<file path="src/rtl/bip_cpu_core.sv">
// ---------------------------------------------------------------------------
// bip_cpu_core
//
// Single-cycle BIP accumulator processor core. Holds the program counter,
// the accumulator, a RUN/HALT state and a saturating executed-instruction
// counter. Program and data memories are external and combinational-read;
// data memory writes are synchronous and qualified by o_WrRam.
//
// Ports:
//   i_clk              clock, rising edge
//   i_rst              asynchronous active-low reset
//   i_enable           1 = execute one instruction this cycle, 0 = stall
//   i_instruc          instruction fetched from o_addr_program_mem
//   i_data_memory      data read from o_addr_data_mem
//   o_addr_program_mem program counter
//   o_addr_data_mem    operand used as data address
//   o_data_memory      accumulator, used as store data
//   o_WrRam / o_RdRam  data memory write / read strobes
//   o_acc              accumulator value
//   o_halt             core has executed HLT
//   o_cycle_count      executed-instruction counter (saturating)
// ---------------------------------------------------------------------------
module bip_cpu_core #(
    parameter int NB_INSTRUC = 16,
    parameter int NB_OPCODE  = 5,
    parameter int NB_OPERAND = 11,
    parameter int NB_ADDR    = 11,
    parameter int NB_DATA    = 16,
    parameter int NB_CNT     = 32
) (
    input  logic                  i_clk,
    input  logic                  i_rst,
    input  logic                  i_enable,
    input  logic [NB_INSTRUC-1:0] i_instruc,
    input  logic [NB_DATA-1:0]    i_data_memory,
    output logic [NB_ADDR-1:0]    o_addr_program_mem,
    output logic [NB_ADDR-1:0]    o_addr_data_mem,
    output logic [NB_DATA-1:0]    o_data_memory,
    output logic                  o_WrRam,
    output logic                  o_RdRam,
    output logic [NB_DATA-1:0]    o_acc,
    output logic                  o_halt,
    output logic [NB_CNT-1:0]     o_cycle_count
);

    typedef enum logic {
        ST_RUN  = 1'b0,
        ST_HALT = 1'b1
    } state_t;

    localparam logic [NB_OPCODE-1:0] OP_HLT  = NB_OPCODE'(0);
    localparam logic [NB_OPCODE-1:0] OP_STO  = NB_OPCODE'(1);
    localparam logic [NB_OPCODE-1:0] OP_LD   = NB_OPCODE'(2);
    localparam logic [NB_OPCODE-1:0] OP_LDI  = NB_OPCODE'(3);
    localparam logic [NB_OPCODE-1:0] OP_ADD  = NB_OPCODE'(4);
    localparam logic [NB_OPCODE-1:0] OP_ADDI = NB_OPCODE'(5);
    localparam logic [NB_OPCODE-1:0] OP_SUB  = NB_OPCODE'(6);
    localparam logic [NB_OPCODE-1:0] OP_SUBI = NB_OPCODE'(7);
    localparam logic [NB_OPCODE-1:0] OP_AND  = NB_OPCODE'(8);
    localparam logic [NB_OPCODE-1:0] OP_ANDI = NB_OPCODE'(9);
    localparam logic [NB_OPCODE-1:0] OP_JMP  = NB_OPCODE'(10);
    localparam logic [NB_OPCODE-1:0] OP_BEQZ = NB_OPCODE'(11);
    localparam logic [NB_OPCODE-1:0] OP_BNEG = NB_OPCODE'(12);

    state_t               state_q, state_d;
    logic [NB_ADDR-1:0]   pc_q, pc_d;
    logic [NB_DATA-1:0]   acc_q, acc_d;
    logic [NB_CNT-1:0]    cnt_q, cnt_d;
    logic                 halt_q, halt_d;

    logic [NB_OPCODE-1:0]  opcode;
    logic [NB_OPERAND-1:0] operand;
    logic [NB_DATA-1:0]    imm;
    logic [NB_ADDR-1:0]    operand_addr;
    logic                  exec;
    logic                  wr_ram;
    logic                  rd_ram;
    logic                  unused_instruc_bits;

    assign opcode  = i_instruc[NB_INSTRUC-1 -: NB_OPCODE];
    assign operand = i_instruc[NB_OPERAND-1:0];

    // Operand bits beyond the address/immediate width are legitimately ignored.
    assign unused_instruc_bits = ^i_instruc;

    // Immediate: sign-extend a narrow operand, truncate a wide one.
    generate
        if (NB_OPERAND >= NB_DATA) begin : g_imm_trunc
            assign imm = operand[NB_DATA-1:0];
        end else begin : g_imm_sext
            assign imm = {{(NB_DATA-NB_OPERAND){operand[NB_OPERAND-1]}}, operand};
        end
    endgenerate

    // Address (data address and branch target): zero-extend or truncate.
    generate
        if (NB_OPERAND >= NB_ADDR) begin : g_addr_trunc
            assign operand_addr = operand[NB_ADDR-1:0];
        end else begin : g_addr_zext
            assign operand_addr = {{(NB_ADDR-NB_OPERAND){1'b0}}, operand};
        end
    endgenerate

    // Gating on i_rst keeps both strobes low while reset is held, even though
    // the state already reads RUN during reset.
    assign exec = i_rst && (state_q == ST_RUN) && i_enable;

    // Next-state decode for one executed instruction.
    always_comb begin
        pc_d    = pc_q;
        acc_d   = acc_q;
        state_d = state_q;
        cnt_d   = cnt_q;
        wr_ram  = 1'b0;
        rd_ram  = 1'b0;
        if (exec) begin
            if (cnt_q != {NB_CNT{1'b1}}) begin
                cnt_d = cnt_q + NB_CNT'(1);
            end
            pc_d = pc_q + NB_ADDR'(1);
            case (opcode)
                OP_HLT: begin
                    pc_d    = pc_q;
                    state_d = ST_HALT;
                end
                OP_STO:  wr_ram = 1'b1;
                OP_LD: begin
                    rd_ram = 1'b1;
                    acc_d  = i_data_memory;
                end
                OP_LDI:  acc_d = imm;
                OP_ADD: begin
                    rd_ram = 1'b1;
                    acc_d  = acc_q + i_data_memory;
                end
                OP_ADDI: acc_d = acc_q + imm;
                OP_SUB: begin
                    rd_ram = 1'b1;
                    acc_d  = acc_q - i_data_memory;
                end
                OP_SUBI: acc_d = acc_q - imm;
                OP_AND: begin
                    rd_ram = 1'b1;
                    acc_d  = acc_q & i_data_memory;
                end
                OP_ANDI: acc_d = acc_q & imm;
                OP_JMP:  pc_d = operand_addr;
                OP_BEQZ: begin
                    if (acc_q == '0) pc_d = operand_addr;
                end
                OP_BNEG: begin
                    if (acc_q[NB_DATA-1]) pc_d = operand_addr;
                end
                default: ;
            endcase
        end
        halt_d = (state_d == ST_HALT);
    end

    // All architectural state, including the registered halt flag.
    always_ff @(posedge i_clk or negedge i_rst) begin
        if (!i_rst) begin
            state_q <= ST_RUN;
            pc_q    <= '0;
            acc_q   <= '0;
            cnt_q   <= '0;
            halt_q  <= 1'b0;
        end else begin
            state_q <= state_d;
            pc_q    <= pc_d;
            acc_q   <= acc_d;
            cnt_q   <= cnt_d;
            halt_q  <= halt_d;
        end
    end

    assign o_addr_program_mem = pc_q;
    assign o_addr_data_mem    = operand_addr;
    assign o_data_memory      = acc_q;
    assign o_WrRam            = wr_ram;
    assign o_RdRam            = rd_ram;
    assign o_acc              = acc_q;
    assign o_halt             = halt_q;
    assign o_cycle_count      = cnt_q;

endmodule

</file>
<file path="config.mk">
export PLATFORM = ihp-sg13g2
export DESIGN_NAME = bip_cpu_core
export DESIGN_NICKNAME = d
export VERILOG_FILES = /design/src/rtl/bip_cpu_core.sv
export SDC_FILE = /design/constraint.sdc
export NUM_CORES = 1
export LEC_CHECK = 0
export ABC_AREA = 1
export BUFFER_PORTS_ARGS = -buffer_cell sg13g2_buf_2
export CAP_MARGIN = 10
export CORE_MARGIN = 20
export CORE_UTILIZATION = 61
export CTS_CLUSTER_SIZE = 8
export DETAILED_ROUTE_END_ITERATION = 16
export HOLD_SLACK_MARGIN = 0.06
export PLACE_DENSITY_LB_ADDON = 0.2
export SYNTH_ARGS = -nofsm -noshare
export SYNTH_HDL_FRONTEND = slang
export SYNTH_SLANG_ARGS = --single-unit
export TNS_END_PERCENT = 30
</file>
<file path="constraint.sdc">
create_clock -name i_clk -period 4.4 [get_ports i_clk]
set_input_delay 0.44 -clock i_clk [delete_from_list [all_inputs] [get_ports i_clk]]
set_output_delay 0.44 -clock i_clk [all_outputs]
set_load 0.02 [all_outputs]
</file>
==> flow_summary.toml, run 1 <==
[timing]
worst_pin_slew_ns = 0.5526
fanout_violations = 1
finalHoldViolCount = 0
max_freq_mhz = 291.0
setup_viol = 0
rsz0062_at_grt = "false"
post-route-period-util_pct = 78.11
drv_slew = 0
fin_crit_ns = 3.437
fin_worst_skew_ns = 0.01045
fin_tns_setup_ns = 0
slew_headroom_pct = 77.96

[critical_path]
cp.arrival_ns = 3.63
crit_start = "o_cycle_count[0]"
worstSetupStartpointType = "flip-flop"
crit_type = "reg2reg"
end_kind = "flip-flop"
ff2ff_path_depth = 27
required_ns = 4.60
timing.rr.start = "o_cycle_count[0]"
crit_fanout = 8
ff2ff_setup_slack_ns = 0.96
timing.rr.end = "o_cycle_count[0]"

[die]
initial_core_util_pct = 64.55
dieHeight_um = 159.8
core_um2 = 13550
ios = 124
rows = 30
well_tap_count = 0
die_x_um = 159.8
dieArea_um2 = 25520

[yosys]
avgSynthCellArea_um2 = 11.98
ys.warnings.count = 1
synth_top_area_share_pct = 33.60
seq_area_frac_synth_pct = 33.60
yosys-top-cells-area = "dfrbpq_1, nand2_1, nand3_1"
synth_cell_types = 30
synth_common_cells = "nand2_1, inv_1, nand3_1, nor2_1, dfrbpq_1"
yosys.area.top_type = "dfrbpq_1"
synthCells = 730
synth_fp_nets = 765
synth_flop_cell = "dfrbpq_1"
netlist_area_um2 = 8749
synth_most_common_cell = "nand2_1"
ys_ff_latch = 60

[clock_tree]
clock_sinks = 60
worstSkewPairLatency_ns = 0.33
cts_made_buffers = 17
tritoncts = "built"
htreeDepth = 4
cts_hold_buffers = 0
cts_buffer_depth = 2
ctsRootBufferMaster = "buf_4"
cts-resized-gates = 0
clk_pin_slew_ns = 0.03
cts_setup_buffers = 0

[global_routing]
gr-total-overflow = 0
grt_usage_pct = 10.90
metal3_usage_pct = 15.75
grt_pass1_wl_um = 32400
grt_antenna_before_repair = 0
grtUsagemetal4_pct = 0.5643
grt.busiest_layer = "Metal2"
grt_max_degree = 17
first_global_vias = 4973
groute.layer.metal2.usage_pct = 28.94

[drt]
viasPerCell = 6.296
drc = 0
postRouteAntennaNets = 0
first_pass_iters = 5
drt_iter0_drc = 442
route.vias.total = 5402
wl_per_cell_um = 24.50
wl_um = 21020

[placed_design]
postPlaceCellArea_um2 = 9673
dp_hpwl_um = 17080
port_buffers = 123
place.gp.congestion = 0.5458

[hold_path]
hold_depth = 2
hold_class = "reg2reg"
hold_path_end = "o_cycle_count[29]"
worst_hold_startpoint = "o_cycle_count[29]"

[status]
violations = "fanout limit"
outcome = "finished, violations left"

[power_and_ir_drop]
vdd_ir_drop_max_mv = 3.598
p_leak_nw = 273.6
p_per_area_nw_per_um2 = 187.7

[final_layout]
final_area_um2 = 10090
syn_to_final_growth_pct = 15.28
drive_gt1_share_pct = 18.53
nets = 891
insertedDiodeCount = 0

[job]
max-cap-violations = 0
-- cells in the final DEF (no fill, tap or decap), types with 28 or more instances in the layout --
cell        n
a21oi_1    44
a22oi_1    28
buf_1      35
buf_2     123
dfrbpq_1   60
inv_1      93
nand2_1   154
nand3_1    74
nor2_1     62
o21ai_1    50
-- registers in the layout, summed over array words and instances (netlist names) --
register,flops
o_cycle_count,32
o_acc,16
o_addr_program_mem,11
o_halt,1
-- routing by layer --
layer	share of wire (%)	vias to the layer above	wire [µm]
Metal5	0.033	-	7
Metal4	7.5	4	1576
Metal3	42	280	8750
Metal2	51	2431	10690
Metal1	-	2687	-
-- how the worst max path moves through the flow --
stage | end | slack [ns] | cells after the start
floorplan | o_cycle_count[19] | 1.60 | 27
finish | o_cycle_count[0] | 0.96 | 27
CTS | o_cycle_count[0] | 0.98 | 27
global placement | o_cycle_count[0] | 1.15 | 27
detailed placement | o_cycle_count[0] | 1.00 | 27
global route | o_cycle_count[1] | 0.63 | 28
-- cells by family (layout without fill, tap and decap cells) --
kind of cell / Yosys count / count (layout) / share of synthesized area, %
buffers and inverters: 140 / 268 / 10.64
XOR/XNOR: 38 / 38 / 6.305
AND/OR/NAND/NOR: 350 / 350 / 32.98
multiplexers: 1 / 1 / 0.2074
flip-flops: 60 / 60 / 33.60
AO/OA/AOI/OAI: 141 / 141 / 16.27
-- critical path: stages, from the launching register on --
cell	delay [ns]
dfrbpq_1	0.24
nand3_1	0.16
nor2b_2	0.11
nand2_2	0.08
nor2b_2	0.08
nand2_2	0.07
nor2b_2	0.07
and2_2	0.13
nand2_2	0.06
nor2b_2	0.11
nand3_1	0.17
nor2b_2	0.10
nand2_2	0.08
nor2b_2	0.08
nand3_1	0.14
nor2b_2	0.11
nand3_1	0.15
nor2b_2	0.10
nand2_2	0.09
nor2_2	0.08
nand4_1	0.14
nand2b_2	0.18
nor3_2	0.13
nand2b_2	0.11
nand2_2	0.08
buf_1	0.15
buf_1	0.20
xnor2_1	0.12
-- layout make-up --
type,count,area (µm²)
clock buffer,17,391.9
clock inverter,4,21.77
fill,660,3467
inverter,89,484.4
multi-input combinational,530,4879
sequential,60,2939
timing repair buffer,158,1370
-- power breakdown --
part           switching (mW)  internal, mW
combinational           0.316         0.196
sequential             0.0789         0.864
clock                   0.162         0.276
total                   0.556          1.34
-- per-stage QoR --
step	instances	power [mW]	hold slack (ns)	utilization, %	setup slack (ns)
floorplan	730	1.264	0.3370	-	1.601
global placement	837	1.443	0.2911	71.37	1.153
detailed placement	837	1.460	0.3007	71.37	1.001
CTS	858	1.897	0.3100	74.42	0.9795
global route	858	1.977	0.3105	74.42	0.6338
finish	858	1.893	0.3085	74.42	0.9631
(Power assumes the default switching activity.)
==> run 2, diff against run 1 <==
--- a/config.mk
+++ b/config.mk
@@ -9,7 +9,7 @@
 export BUFFER_PORTS_ARGS = -buffer_cell sg13g2_buf_2
 export CAP_MARGIN = 10
 export CORE_MARGIN = 20
-export CORE_UTILIZATION = 61
+export CORE_UTILIZATION = 51
 export CTS_CLUSTER_SIZE = 8
 export DETAILED_ROUTE_END_ITERATION = 16
 export HOLD_SLACK_MARGIN = 0.06
==> constraint.sdc (replaced) <==
create_clock -name i_clk -period 2.79 [get_ports i_clk]
set_input_delay 0.279 -clock i_clk [delete_from_list [all_inputs] [get_ports i_clk]]
set_output_delay 0.279 -clock i_clk [all_outputs]
set_load 0.02 [all_outputs]
==> run 2 against run 1 <==
Effect of this change: the run still ends with fanout limit unresolved; clock power up 71%; sequential power up 56%; clock-buffer cell count up 11; register-to-register slack worse by 0.94 ns; critical path type unchanged; sequential cell count unchanged; highest routed layer unchanged.
==> flow_summary.toml, run 2 (synthesis results as in run 1) <==
[critical_path]
end_kind = "flip-flop"
crit_type = "reg2reg"
cp.arrival_ns = 2.97
required_ns = 3.00
timing.rr.start = "o_cycle_count[0]"
crit_fanout = 8
crit_start = "o_cycle_count[0]"
worstSetupStartpointType = "flip-flop"

[die]
ios = 124
die_x_um = 171.0
well_tap_count = 0
rows = 33
initial_core_util_pct = 53.72
core_um2 = 16290
dieHeight_um = 171.0
dieArea_um2 = 29230

[timing]
max_freq_mhz = 361.8
fin_worst_skew_ns = 0.005801
worst_pin_slew_ns = 0.3316
layout_setup_ws_ns = 0.02588
post-route-period-util_pct = 99.07
slew_headroom_pct = 86.77
setup_viol = 0
drv_slew = 0
fanout_violations = 1
fin_tns_setup_ns = 0
holdWs_ns = 0.1946
fin_crit_ns = 2.764
rsz0062_at_grt = "true"
finalHoldViolCount = 0

[global_routing]
gr-total-overflow = 0
grt_max_degree = 17
grt_usage_pct = 10.17
first_global_vias = 5279
grt_antenna_before_repair = 0
grt_pass1_wl_um = 34100

[status]
violations = "fanout limit"
outcome = "finished, violations left"

[power_and_ir_drop]
vdd_ir_drop_max_mv = 14.33
p_leak_nw = 399.2
power_mw = 3.096
p_per_area_nw_per_um2 = 289.1

[clock_tree]
cts_buffer_depth = 2
worstSkewPairLatency_ns = 0.33
ctsRootBufferMaster = "buf_4"
clock_sinks = 60
clk_pin_slew_ns = 0.03
cts_made_buffers = 17
tritoncts = "built"
htreeDepth = 4

[job]
max-cap-violations = 0

[final_layout]
seq_area_um2 = 2941
syn_to_final_growth_pct = 22.40
mostFrequentLayoutCells = "nand2_1, buf_2, inv_1"
insertedDiodeCount = 0
multi_input_area_um2 = 4962
drive_gt1_share_pct = 21.33
layout_commonest_cell = "nand2_1"
fin_cells = 919
largest_reg_flops = 32
nets = 941
nFillCells = 896

[placed_design]
port_buffers = 123
dp_hpwl_um = 17540
dp_slack_ns = -0.1722
place.gp.congestion = 0.5412
dp.cells = 873

[drt]
viasPerCell = 5.979
drt_iter0_drc = 323
wl_um = 22160
route.vias.total = 5495
first_pass_iters = 5
wl_per_cell_um = 24.11
postRouteAntennaNets = 0
drc = 0

[hold_path]
hold_class = "in2async"
-- run 2: changes by cell type in the layout (fill, tap and decap cells not counted), sizes merged --
cell | previous run | this run
buf | 175 | 236
-- run 2: final cells by class --
cell class | count | share of cell area (%)
repair buffers | 208 | 17.06
clock inverters | 4 | 0.2033
clock buffers | 28 | 4.405
multi-input cells | 530 | 46.34
flip-flops and latches | 60 | 27.47
inverters | 89 | 4.524
-- run 2: worst max-delay path, stage by stage, from the launching register on --
cell and delay [ns]:
dfrbpq_2 0.18, nand3_1 0.11, nor2b_2 0.08, nand2_2 0.07, nor2b_2 0.08, nand2_2 0.07, nor2b_2 0.07, and2_2 0.12
nand2_2 0.06, nor2b_2 0.06, nand3_1 0.11, nor2b_2 0.09, nand2_2 0.07, nor2b_2 0.08, nand3_1 0.12, nor2b_2 0.07
nand3_1 0.11, nor2b_2 0.09, nand2_2 0.07, nor2_2 0.08, nand4_1 0.14, nand2b_2 0.16, nor3_2 0.12, nand2b_2 0.08
nand2_2 0.11, buf_8 0.12, nand2_1 0.06, nand2_1 0.04
-- run 2: metal layers --
layer	vias up	wire (µm)	GRT usage [%]
Metal1	2806	-	-
Metal2	2486	12020	26.89
Metal3	201	9011	14.98
Metal4	2	1105	0.2521
Metal5	-	19	0
-- run 2: worst paths after layout --
check | end | slack [ns] | cells after the start
worst max register to register | o_cycle_count[4] | 0.03 | 27
worst min-delay path | o_cycle_count[12] | 0.19 | 1
worst max-delay path | o_cycle_count[4] | 0.03 | 27
worst min register to register | o_cycle_count[29] | 0.31 | 2
min in group i_clk | o_acc[4] | 0.20 | 3
max in group asynchronous | o_acc[9] | 1.86 | 4
-- run 2: per-stage QoR --
step           instance area [µm²]  util (%)
2_1_floorplan                 8751         -
3_3_place_gp                  9943     61.05
3_5_place_dp                  9943     61.05
4_1_cts                      10540     64.71
5_1_grt                      10710     65.75
6_report                     10710     65.75
-- run 2: power breakdown --
part / switching, mW / internal [mW] / total (mW)
clock network: 0.271 / 0.480 / 0.751
logic: 0.534 / 0.344 / 0.877
registers: 0.104 / 1.36 / 1.47
total: 0.909 / 2.19 / 3.10
-- run 2: repair_timing --
| item | CTS | global route |
|---|---|---|
| gates resized for setup | 14 | 29 |
| endpoints found under the hold margin | 0 | 0 |
| setup buffers | 6 | 8 |
| pin swaps | 2 | 3 |
| hold buffers | 0 | 0 |
| setup endpoints to repair | 28 | 32 |
